<file path="src/rtl/imem_loader.sv">
// imem_loader: framed byte-stream boot loader for the instruction memory.
// Frame: SYNC, LEN_LO, LEN_HI, 4*N data bytes (LSB first per word), CHK (sum mod 256).
// Optional feature macro: IMEM_LOADER_CPU_HOLD_EN. When it is defined,
// cpu_reset_req holds the processor for the whole load.
module imem_loader #(
    parameter int          ADDR_W    = 10,
    parameter logic [7:0]  SYNC_BYTE = 8'hA5
) (
    input  logic              clk,
    input  logic              reset,
    input  logic [7:0]        s_data,
    input  logic              s_valid,
    output logic              s_ready,
    output logic [ADDR_W-1:0] m_address,
    output logic [31:0]       m_writedata,
    output logic [3:0]        m_byteenable,
    output logic              m_chipselect,
    output logic              m_write,
    output logic              m_debugaccess,
    output logic              m_clken,
    output logic              cpu_reset_req,
    output logic              busy,
    output logic              done,
    output logic              error
);
    // CHK_EV is the single evaluation cycle after the checksum byte arrives.
    typedef enum logic [2:0] {
        S_IDLE, S_LEN0, S_LEN1, S_DATA, S_CHK, S_CHK_EV, S_ERR_DRAIN
    } state_t;

    localparam logic [16:0] DEPTH = 17'd1 << ADDR_W;

    state_t            state_q, state_d;
    logic              started_q, started_d;
    logic [15:0]       len_q, len_d;
    logic [15:0]       wcnt_q, wcnt_d;
    logic [1:0]        bcnt_q, bcnt_d;
    logic [31:0]       word_q, word_d;
    logic [7:0]        sum_q, sum_d;
    logic [7:0]        chk_byte_q, chk_byte_d;
    logic [ADDR_W-1:0] m_address_q, m_address_d;
    logic [31:0]       m_writedata_q, m_writedata_d;
    logic              m_write_q, m_write_d;
    logic              busy_q, busy_d;
    logic              done_q, done_d;
    logic              error_q, error_d;
    logic              xfer;
    logic              sync_hit;
    logic [16:0]       len_new;

    // started_q keeps s_ready low while reset is held and releases it after the first edge.
    assign s_ready  = started_q && (state_q != S_CHK_EV) && (state_q != S_ERR_DRAIN);
    assign xfer     = s_valid && s_ready;
    assign sync_hit = xfer && (state_q == S_IDLE) && (s_data == SYNC_BYTE);
    assign len_new  = {1'b0, s_data, len_q[7:0]};

    // Next-state, datapath and status update.
    always_comb begin
        state_d       = state_q;
        started_d     = 1'b1;
        len_d         = len_q;
        wcnt_d        = wcnt_q;
        bcnt_d        = bcnt_q;
        word_d        = word_q;
        sum_d         = sum_q;
        chk_byte_d    = chk_byte_q;
        m_address_d   = m_address_q;
        m_writedata_d = m_writedata_q;
        m_write_d     = 1'b0;
        busy_d        = busy_q;
        done_d        = done_q;
        error_d       = error_q;
        case (state_q)
            S_IDLE: begin
                if (sync_hit) begin
                    done_d      = 1'b0;
                    error_d     = 1'b0;
                    busy_d      = 1'b1;
                    wcnt_d      = '0;
                    bcnt_d      = '0;
                    sum_d       = '0;
                    m_address_d = '0;
                    state_d     = S_LEN0;
                end
            end
            S_LEN0: begin
                if (xfer) begin
                    len_d[7:0] = s_data;
                    state_d    = S_LEN1;
                end
            end
            S_LEN1: begin
                if (xfer) begin
                    len_d[15:8] = s_data;
                    if (len_new > DEPTH)    state_d = S_ERR_DRAIN;
                    else if (len_new == '0) state_d = S_CHK;
                    else                    state_d = S_DATA;
                end
            end
            S_DATA: begin
                if (xfer) begin
                    word_d = {s_data, word_q[31:8]};
                    sum_d  = sum_q + s_data;
                    bcnt_d = bcnt_q + 2'd1;
                    if (bcnt_q == 2'd3) begin
                        // Word complete: strobe it out at the current word index.
                        m_write_d     = 1'b1;
                        m_writedata_d = {s_data, word_q[31:8]};
                        m_address_d   = wcnt_q[ADDR_W-1:0];
                        wcnt_d        = wcnt_q + 16'd1;
                        if (wcnt_q + 16'd1 == len_q) state_d = S_CHK;
                    end
                end
            end
            S_CHK: begin
                if (xfer) begin
                    chk_byte_d = s_data;
                    state_d    = S_CHK_EV;
                end
            end
            S_CHK_EV: begin
                if (chk_byte_q == sum_q) done_d  = 1'b1;
                else                     error_d = 1'b1;
                busy_d  = 1'b0;
                state_d = S_IDLE;
            end
            S_ERR_DRAIN: begin
                error_d = 1'b1;
                busy_d  = 1'b0;
                state_d = S_IDLE;
            end
            default: state_d = S_IDLE;
        endcase
    end

    // State and datapath registers.
    always_ff @(posedge clk or posedge reset) begin
        if (reset) begin
            state_q       <= S_IDLE;
            started_q     <= 1'b0;
            len_q         <= '0;
            wcnt_q        <= '0;
            bcnt_q        <= '0;
            word_q        <= '0;
            sum_q         <= '0;
            chk_byte_q    <= '0;
            m_address_q   <= '0;
            m_writedata_q <= '0;
            m_write_q     <= 1'b0;
            busy_q        <= 1'b0;
            done_q        <= 1'b0;
            error_q       <= 1'b0;
        end else begin
            state_q       <= state_d;
            started_q     <= started_d;
            len_q         <= len_d;
            wcnt_q        <= wcnt_d;
            bcnt_q        <= bcnt_d;
            word_q        <= word_d;
            sum_q         <= sum_d;
            chk_byte_q    <= chk_byte_d;
            m_address_q   <= m_address_d;
            m_writedata_q <= m_writedata_d;
            m_write_q     <= m_write_d;
            busy_q        <= busy_d;
            done_q        <= done_d;
            error_q       <= error_d;
        end
    end

`ifdef IMEM_LOADER_CPU_HOLD_EN
    logic hold_q, hold_d;

    // Hold set on sync; cleared one cycle after busy drops so the last write is covered.
    always_comb begin
        hold_d = hold_q;
        if (sync_hit)     hold_d = 1'b1;
        else if (!busy_q) hold_d = 1'b0;
    end

    // Hold request register.
    always_ff @(posedge clk or posedge reset) begin
        if (reset) hold_q <= 1'b0;
        else       hold_q <= hold_d;
    end

    assign cpu_reset_req = hold_q;
`else
    assign cpu_reset_req = 1'b0;
`endif

    assign m_address     = m_address_q;
    assign m_writedata   = m_writedata_q;
    assign m_write       = m_write_q;
    assign m_chipselect  = m_write_q;
    assign m_debugaccess = m_write_q;
    assign m_byteenable  = {4{m_write_q}};
    assign m_clken       = 1'b1;
    assign busy          = busy_q;
    assign done          = done_q;
    assign error         = error_q;

endmodule
</file>
<file path="config.mk">
export PLATFORM = asap7
export DESIGN_NAME = imem_loader
export DESIGN_NICKNAME = d
export VERILOG_FILES = /design/src/rtl/imem_loader.sv
export SDC_FILE = /design/constraint.sdc
export NUM_CORES = 1
export LEC_CHECK = 0
export ABC_CLOCK_PERIOD_IN_PS = 1521
export BUFFER_PORTS_ARGS = -buffer_cell BUFx2_ASAP7_75t_R
export CAP_MARGIN = 40
export CORE_UTILIZATION = 64
export CORNER = WC
export DETAILED_ROUTE_END_ITERATION = 6
export PLACE_DENSITY = 0.92
export SETUP_SLACK_MARGIN = 2.0
export SLEW_MARGIN = 20
export SYNTH_ARGS = -nofsm -noshare
export SYNTH_HDL_FRONTEND = slang
export SYNTH_SLANG_ARGS = --single-unit
export TNS_END_PERCENT = 1
</file>
<file path="constraint.sdc">
# times in ps, capacitances in fF
create_clock -name clk -period 1521 [get_ports clk]
set_input_delay 76.05 -clock clk [delete_from_list [all_inputs] [get_ports clk]]
set_output_delay 76.05 -clock clk [all_outputs]
set_load 1 [all_outputs]
</file>
==> results of run 1 <==
kinds of logic (layout without fill, tap and decap cells):
| logic type | Yosys count | in the layout | synth area share |
|---|---|---|---|
| fa+ha+maj | 8 | 8 | 0.0143 |
| buf+inv | 127 | 180 | 0.0759 |
| simple gates | 152 | 152 | 0.149 |
| flops | 124 | 124 | 0.500 |
| other cells | 2 | 127 | 0.000931 |
| xor+xnor | 34 | 34 | 0.0580 |
| compound gates | 174 | 174 | 0.201 |
synthesized netlist by cell type (2+ instances only):
cell type,n,area [µm²]
DFFASRHQNx1,124,47.0
OA21x2,81,8.27
INVx1,79,3.46
NAND2x1,68,5.95
BUFx2,44,3.21
XNOR2x2,31,4.97
AO21x1,23,2.01
OAI21x1,21,2.45
AND3x1,19,1.66
AOI21x1,19,2.22
OR3x1,17,1.49
OAI22x1,9,1.31
OR2x2,9,0.787
AND2x2,8,0.700
AND4x1,8,0.816
AO22x1,8,1.05
NOR2x1,6,0.525
OA211x2,6,0.700
OR4x1,6,0.612
NOR3x1,5,0.802
AO32x1,4,0.467
FAx1,4,0.816
MAJx2,4,0.525
OR5x1,3,0.350
XOR2x2,3,0.481
BUFx3,2,0.175
BUFx6f,2,0.292
OR4x2,2,0.233
routing by layer:
layer | global-route usage | wire [µm] | part of all wire
M6 | 0 | 0 | 0
M2 | 0.258 | 558 | 0.31
M5 | 0.0348 | 50 | 0.028
M4 | 0.0310 | 242 | 0.14
M3 | 0.236 | 922 | 0.52
M7 | 0 | 0 | 0
sequential cells by signal, summed over array words and instances (netlist names):
name,count
busy,1
wcnt_q,16
word_q,24
m_address,10
len_q,16
error,1
done,1
chk_byte_q,8
sum_q,8
state_q,3
bcnt_q,2
started_q,1
m_chipselect,1
m_writedata,32
final timing paths:
path                                           from                        to  cells after the start
min                                           reset  m_address[2]$_DFFE_PP0P_                      2
min reg2reg                m_address[5]$_DFFE_PP0P_  m_address[5]$_DFFE_PP0P_                      1
max in group asynchronous                     reset    word_q[28]$_DFFE_PP0P_                      3
min in group clk                          s_data[5]      len_q[5]$_DFFE_PP0P_                      2
max reg2reg                  state_q[2]$_DFFE_PP0P_    wcnt_q[13]$_DFFE_PP0P_                     10
max                          state_q[2]$_DFFE_PP0P_    wcnt_q[13]$_DFFE_PP0P_                     10
per-stage QoR:
stage / power (W) / worst slack [ps] / hold WS, ps / instances
floorplan: 0.000263 / 857 / 79.7 / 746
global placement: 0.000282 / 816 / 83.3 / 853
detailed placement: 0.000287 / 797 / 85.6 / 853
CTS: 0.000367 / 787 / 5.28 / 885
global route: 0.000378 / 742 / 1.22 / 887
finish: 0.000367 / 749 / 0.801 / 887
critical path, cell delays in order (launching register included):
cell	delay, ps
DFFASRHQNx1	129
AND3x1	56
BUFx2	84
NAND2x1	120
OR3x1	81
INVx4	42
BUFx16f	50
BUFx16f	49
OAI21x1	22
AO21x1	40
NAND2x1	22
power by group:
group	internal, W	switching (W)
combinational	0.0000763	0.0000534
sequential	0.000123	0.0000336
clock	0.0000489	0.0000304
total	0.000248	0.000117
cell type report:
class / instances / area share
clock buffers: 24 / 0.0410
clock inverters: 8 / 0.00601
inverters: 79 / 0.0325
multi-input cells: 368 / 0.364
flip-flops and latches: 124 / 0.431
well taps: 88 / 0.0235
tie cells: 127 / 0.0509
repair buffers: 69 / 0.0510
cells in the final DEF (no fill, tap or decap), types with 9 or more instances in the layout:
cell and count:
OR2x2 9, BUFx10 19, BUFx2 68, OAI21x1 21, OAI22x1 9, AO21x1 23
DFFASRHQNx1 124, OA21x2 81, INVx1 77, AND3x1 19, TIEHIx1 126, NAND2x1 68
AOI21x1 19, OR3x1 17, XNOR2x2 31
==> results_dict.tcl, run 1 <==
set metrics [dict create \
    post-route-min-period_ps 772 \
    yosys_warnings 1 \
    boundaryPins 66 \
    grt-ovfl-total 0 \
    post-cts-setup-buffers 0 \
    drc_errors 0 \
    max_slew_margin 0.232 \
    syn_avg_cell_area_um2 0.151 \
    grt_usage 0.114 \
    finalSetupTns_ps 0 \
    hold_class "in2async" \
    coreArea_um2 143 \
    fin_nets 801 \
    dr.pass1.iters 4 \
    synth-main-ff-cell "DFFASRHQNx1" \
    drt_iter0_drc 180 \
    clk_pin_slew_ps 22 \
    grt_start_max_net_pins 83 \
    htreeDepth 4 \
    fin_skew_ps 8.00 \
    seqCellArea_um2 47.0 \
    status "finished, final reports clean" \
    multi_input_area_um2 39.8 \
    crit_fanout 35 \
    yosysSeqAreaShare 0.500 \
    crit_type "reg2reg" \
    grt_pass1_vias 5759 \
    vias 6243 \
    fp.dieW_um 14.1 \
    end_kind "flop" \
    vias_per_cell 7.04 \
    power.leakage_nw 1020 \
    syn_to_final_growth_pct 16.1 \
    dpl_cell_area_um2 103 \
    hold_violations 0 \
    ys_types 34 \
    cts_tree "built" \
    async_reset_ff_frac 1.00 \
    synth_seq_cells 124 \
    grt_pass1_wl_mm 2.86 \
    slew_violations 0 \
    clk-insertion-delay-late_ps 123 \
    gp_congestion 0.551 \
    powerDensity_nw_per_um2 3360 \
    cts_sinks 124 \
    fin_area_um2 109 \
    diodes 0 \
    root_buffer "BUFx4" \
    setup_viol 0 \
    syn-cell-area_um2 94.0 \
    arrival_ps 859 \
    initial_utilization 0.657 \
    io_buffers 63 \
    cts_buffers 17 \
    layout-drive-gt1-share 0.312 \
    fmax_mhz 1300 \
    postRouteAntennaNets 0 \
    clk_path_buf_depth 2 \
    fin_util 0.763 \
    avgRoutedWirePerCell_um 2.00 \
    postSynthCellCount 621 \
    start_kind "flop" \
    die_y_um 14.1 \
    period_share 0.507 \
    cp.required_ps 1608 \
    hold_buffers 0 \
    hpwl_mm 1.24 \
    rsz0062_at_grt "no" \
    cap_violations 0 \
    wirelength_mm 1.77 \
    ctsResizeCount 0 \
    fillers 627 \
    reg2reg_setup_slack_ps 749 \
    rows 44 \
    worst_slew_pin_slew_ps 246 \
    ir_drop_v 0.000998 \
    die_area_um2 199 \
]
(Power assumes the default switching activity.)
==> inputs of run 2 (changes only) <==
Settings changed: ABC_CLOCK_PERIOD_IN_PS 1521 to 769, CORE_UTILIZATION 64 to 60, PLACE_DENSITY 0.92 to 0.87.
Clock period 1521 ps to 769 ps, I/O delays scaled along.
==> results_dict.tcl, run 2 (synthesis results as in run 1) <==
set metrics [dict create \
    p_clk_frac 0.218 \
    crit_type "reg2reg" \
    powerDensity_nw_per_um2 6540 \
    finalNonFillerCells 915 \
    whs_ps 14.9 \
    routed-wl-m4_um 221 \
    grt_usage 0.108 \
    slew_violations 0 \
    worst_slew_pin_slew_ps 223 \
    cts_tree "built" \
    fp.dieW_um 14.5 \
    crit_fanout 12 \
    setup_viol 0 \
    layout-drive-gt1-share 0.332 \
    internal_power_w 0.000494 \
    whs_endpoint "sum_q[0]$_DFFE_PP0P_" \
    p_seq_frac 0.423 \
    final_cell_mix "TIEHIx1 (126), DFFASRHQNx1 (124), BUFx2 (92)" \
    ir_drop_v 0.00165 \
    r2r-start "wcnt_q[0]$_DFFE_PP0P_" \
    reg2reg_setup_slack_ps 133 \
    hold_class "in2reg" \
    fin_ws_ps 133 \
    syn_to_final_growth_pct 18.4 \
    arrival_ps 733 \
    start_kind "flop" \
    cp.required_ps 866 \
    root_buffer "BUFx4" \
    avgRoutedWirePerCell_um 1.97 \
    wl_m2_um 626 \
    period_share 0.827 \
    dr.pass1.iters 4 \
    clk_pin_slew_ps 22 \
    rsz0062_at_grt "no" \
    power.leakage_nw 1050 \
    r2r_cells 7 \
    hold_start "s_data[0]" \
    wirelength_mm 1.81 \
    initial_utilization 0.607 \
    p_comb_frac 0.358 \
    vias 6400 \
    multi_input_area_um2 39.8 \
    post-cts-setup-buffers 0 \
    ctsResizeCount 0 \
    fin_skew_ps 7.60 \
    cap_violations 0 \
    diodes 0 \
    regToRegEndpoint "state_q[1]$_DFFE_PP0P_" \
    hold_buffers 19 \
    largest_reg_flops 32 \
    gp_congestion 0.568 \
    coreArea_um2 155 \
    status "finished, final reports clean" \
    grt_start_max_net_pins 83 \
    fillers 728 \
    fin_util 0.718 \
    hpwl_mm 1.20 \
    die_area_um2 211 \
    boundaryPins 66 \
    seqCellArea_um2 47.0 \
    clk_path_buf_depth 2 \
    p_sw_w 0.000232 \
    htreeDepth 4 \
    finalSetupTns_ps 0 \
    cts_buffers 17 \
    post-route-min-period_ps 636 \
    final_common_cell "TIEHIx1" \
    dp.cells 859 \
    grt_pass1_vias 5661 \
    dp_worst_setup_slack_ps 142 \
    fmax_mhz 1570 \
    postRouteAntennaNets 0 \
    drt_iter0_drc 189 \
    drc_errors 0 \
    max_slew_margin 0.302 \
    whs_path_depth 5 \
    p_sw_frac 0.319 \
    grt-ovfl-total 0 \
    grt_pass1_wl_mm 2.87 \
    end_kind "flop" \
    cts_sinks 124 \
    routed-wl-m3_um 900 \
    hold_violations 0 \
    clk-insertion-delay-late_ps 124 \
    rows 46 \
    die_y_um 14.5 \
    vias_per_cell 6.99 \
    fin_nets 825 \
    io_buffers 63 \
]
## run 2: cell types whose count changed in the layout (fill, tap and decap cells not counted), sizes merged
cell,delta
INV,-2
CKINVDC,+1
BUF,+25
## run 2: worst max-delay path by stage
stage	from	endpoint	depth (start not counted)
after floorplan	reset	bcnt_q[0]$_DFFE_PP0P_	1
after global placement	wcnt_q[0]$_DFFE_PP0P_	state_q[1]$_DFFE_PP0P_	7
after detailed placement	wcnt_q[0]$_DFFE_PP0P_	state_q[1]$_DFFE_PP0P_	7
after CTS	wcnt_q[0]$_DFFE_PP0P_	state_q[1]$_DFFE_PP0P_	7
after global routing	wcnt_q[0]$_DFFE_PP0P_	state_q[1]$_DFFE_PP0P_	7
final	wcnt_q[0]$_DFFE_PP0P_	state_q[1]$_DFFE_PP0P_	7
## run 2: critical path, cell delays in order (launching register included)
cell,delay [ps]
DFFASRHQNx1,131
OR5x1,131
OR4x1,122
XNOR2x2,62
AOI221x1,25
OA211x2,62
AOI21x1,29
AO22x2,42
## run 2: power by group through the flow
| stage | registers (W) | logic, W | clock network (W) |
|---|---|---|---|
| 2_1_floorplan | 0.000293 | 0.000225 | 0 |
| 3_3_place_gp | 0.000308 | 0.000252 | 0 |
| 3_5_place_dp | 0.000310 | 0.000257 | 0 |
| 4_1_cts | 0.000307 | 0.000260 | 0.000160 |
| 5_1_grt | 0.000312 | 0.000274 | 0.000166 |
| 6_report | 0.000308 | 0.000261 | 0.000159 |
## run 2: final cells by class
type | instances | area share
well taps | 92 | 0.0241
clock buffers | 25 | 0.0411
tie cells | 127 | 0.0499
inverters | 79 | 0.0320
clock inverters | 7 | 0.00720
flip-flops and latches | 124 | 0.422
multi-input cells | 368 | 0.357
repair buffers | 93 | 0.0662
## run 2: per-stage QoR
stage / power [W] / cell area (µm²)
floorplan: 0.000519 / 99.5
global placement: 0.000560 / 104
detailed placement: 0.000567 / 104
CTS: 0.000727 / 110
global route: 0.000752 / 111
finish: 0.000728 / 111
## run 2: routing by layer
layer  up-vias  global-route usage  share of wire
M7           -                   0              0
M6           0                   0              0
M5           0              0.0386          0.031
M4          66              0.0311           0.12
M3         475               0.207           0.50
M2        3574               0.254           0.35
M1        2285                   -              -
==> inputs of run 3 (changes only) <==
Settings changed: ABC_CLOCK_PERIOD_IN_PS 769 to 580, CORE_UTILIZATION 60 to 54, PLACE_DENSITY 0.87 to 0.83.
Clock period 769 ps to 580 ps, I/O delays scaled along.
==> results_dict.tcl, run 3 (synthesis results as in run 1) <==
set metrics [dict create \
    status "finished, final reports clean" \
    final_cell_mix "TIEHIx1 (126), DFFASRHQNx1 (124), BUFx2 (106)" \
    rsz0062_at_grt "yes" \
    final_common_cell "TIEHIx1" \
    clk_path_buf_depth 2 \
    fin_nets 845 \
    die_area_um2 231 \
    reg2reg_setup_slack_ps 7 \
    crit_start "wcnt_q[4]$_DFFE_PP0P_" \
    crit_type "reg2reg" \
    wirelength_mm 1.81 \
    vias_per_cell 6.74 \
    htreeDepth 4 \
    r2r_cells 8 \
    gp_congestion 0.535 \
    hold_start "s_data[6]" \
    grt_start_max_net_pins 92 \
    crit_fanout 7 \
    max_slew_margin 0.304 \
    fmax_mhz 1750 \
    hpwl_mm 1.21 \
    cts_sinks 124 \
    period_share 0.988 \
    power.leakage_nw 1060 \
    grt_pass1_wl_mm 2.90 \
    post-route-min-period_ps 573 \
    setup_viol 0 \
    hold_class "in2reg" \
    largest_reg_flops 32 \
    io_buffers 63 \
    fin_util 0.662 \
    dp.cells 882 \
    dr.pass1.iters 4 \
    fin_skew_ps 8.14 \
    root_buffer "BUFx4" \
    cts_buffers 17 \
    die_y_um 15.2 \
    end_kind "flop" \
    cap_violations 0 \
    diodes 0 \
    finalNonFillerCells 939 \
    clk_pin_slew_ps 22 \
    whs_path_depth 5 \
    cts_tree "built" \
    grt_usage 0.0989 \
    r2r-start "wcnt_q[4]$_DFFE_PP0P_" \
    postRouteAntennaNets 0 \
    slew_violations 0 \
    worst_slew_pin_slew_ps 223 \
    hold_violations 0 \
    vias 6331 \
    clk-insertion-delay-late_ps 124 \
    drt_iter0_drc 126 \
    whs_ps 8.05 \
    coreArea_um2 170 \
    layout-drive-gt1-share 0.349 \
    drc_errors 0 \
    avgRoutedWirePerCell_um 1.93 \
    powerDensity_nw_per_um2 8520 \
    grt-ovfl-total 0 \
    power_w 0.000960 \
    ir_drop_v 0.00264 \
    grt_pass1_vias 5749 \
    fillers 825 \
    boundaryPins 66 \
    whs_endpoint "m_writedata[30]$_DFFE_PP0P_" \
    cp.required_ps 669 \
    syn_to_final_growth_pct 19.9 \
    start_kind "flop" \
    regToRegEndpoint "state_q[1]$_DFFE_PP0P_" \
    initial_utilization 0.553 \
    fp.dieW_um 15.2 \
    rows 48 \
    arrival_ps 662 \
]
-- run 3: cell types whose count changed in the layout (fill, tap and decap cells not counted), sizes merged --
cell     previous run  this run
INV                85        91
BUF               118       133
CKINVDC             1         0
-- run 3: worst max path at each step --
| stage | endpoint | depth (start not counted) |
|---|---|---|
| after global routing | state_q[2]$_DFFE_PP0P_ | 9 |
| after detailed placement | state_q[1]$_DFFE_PP0P_ | 8 |
| final | state_q[1]$_DFFE_PP0P_ | 8 |
| after global placement | state_q[1]$_DFFE_PP0P_ | 8 |
| after floorplan | sum_q[7]$_DFFE_PP0P_ | 13 |
| after CTS | state_q[2]$_DFFE_PP0P_ | 9 |
-- run 3: stage by stage --
stage / setup TNS, ps / setup WS, ps / area [µm²]
floorplan: -33.1 / -33.1 / 99.5
global placement: 0 / 15.0 / 105
detailed placement: 0 / 1.78 / 105
CTS: 0 / 8.28 / 112
global route: 0 / 0.148 / 113
finish: 0 / 7.12 / 113
-- run 3: critical path, stage by stage (launching register included) --
cell and delay, ps:
DFFASRHQNx1 92, OR5x1 96, BUFx2 55, OR4x1 63, OA211x2 56, OA211x2 57, AND5x1 45, AOI21x1 31
AO22x2 42
-- run 3: final cells by class --
| class | count | area (µm²) | area share |
|---|---|---|---|
| Tap cell | 96 | 2.80 | 0.0248 |
| Timing Repair Buffer | 113 | 9.08 | 0.0806 |
| Clock inverter | 12 | 1.09 | 0.00971 |
| Multi-Input combinational cell | 368 | 39.8 | 0.353 |
| Sequential cell | 124 | 47.0 | 0.417 |
| Tie cell | 127 | 5.55 | 0.0493 |
| Clock buffer | 20 | 3.79 | 0.0336 |
| Inverter | 79 | 3.56 | 0.0316 |
-- run 3: power by group --
group	total, W	leakage [nW]	internal, W	switching (W)
combinational	0.000366	659	0.000210	0.000155
sequential	0.000394	309	0.000322	0.0000716
clock	0.000200	95.1	0.000114	0.0000857
-- run 3: timing repair --
action / 4_1_cts / 5_1_grt
setup buffers: 1 / 1
setup endpoints to repair: 2 / 4
hold endpoints to repair: 131 / 23
hold buffers: 19 / 2
gates resized for setup: 0 / 2
pin swaps: 1 / 6
-- run 3: metal layers --
metal / vias to the layer above / routed length [µm] / GRT usage
M1: 2325 / - / -
M2: 3502 / 616 / 0.225
M3: 452 / 922 / 0.204
M4: 52 / 224 / 0.0259
M5: 0 / 47 / 0.0286
M6: 0 / 0 / 0
M7: - / 0 / 0
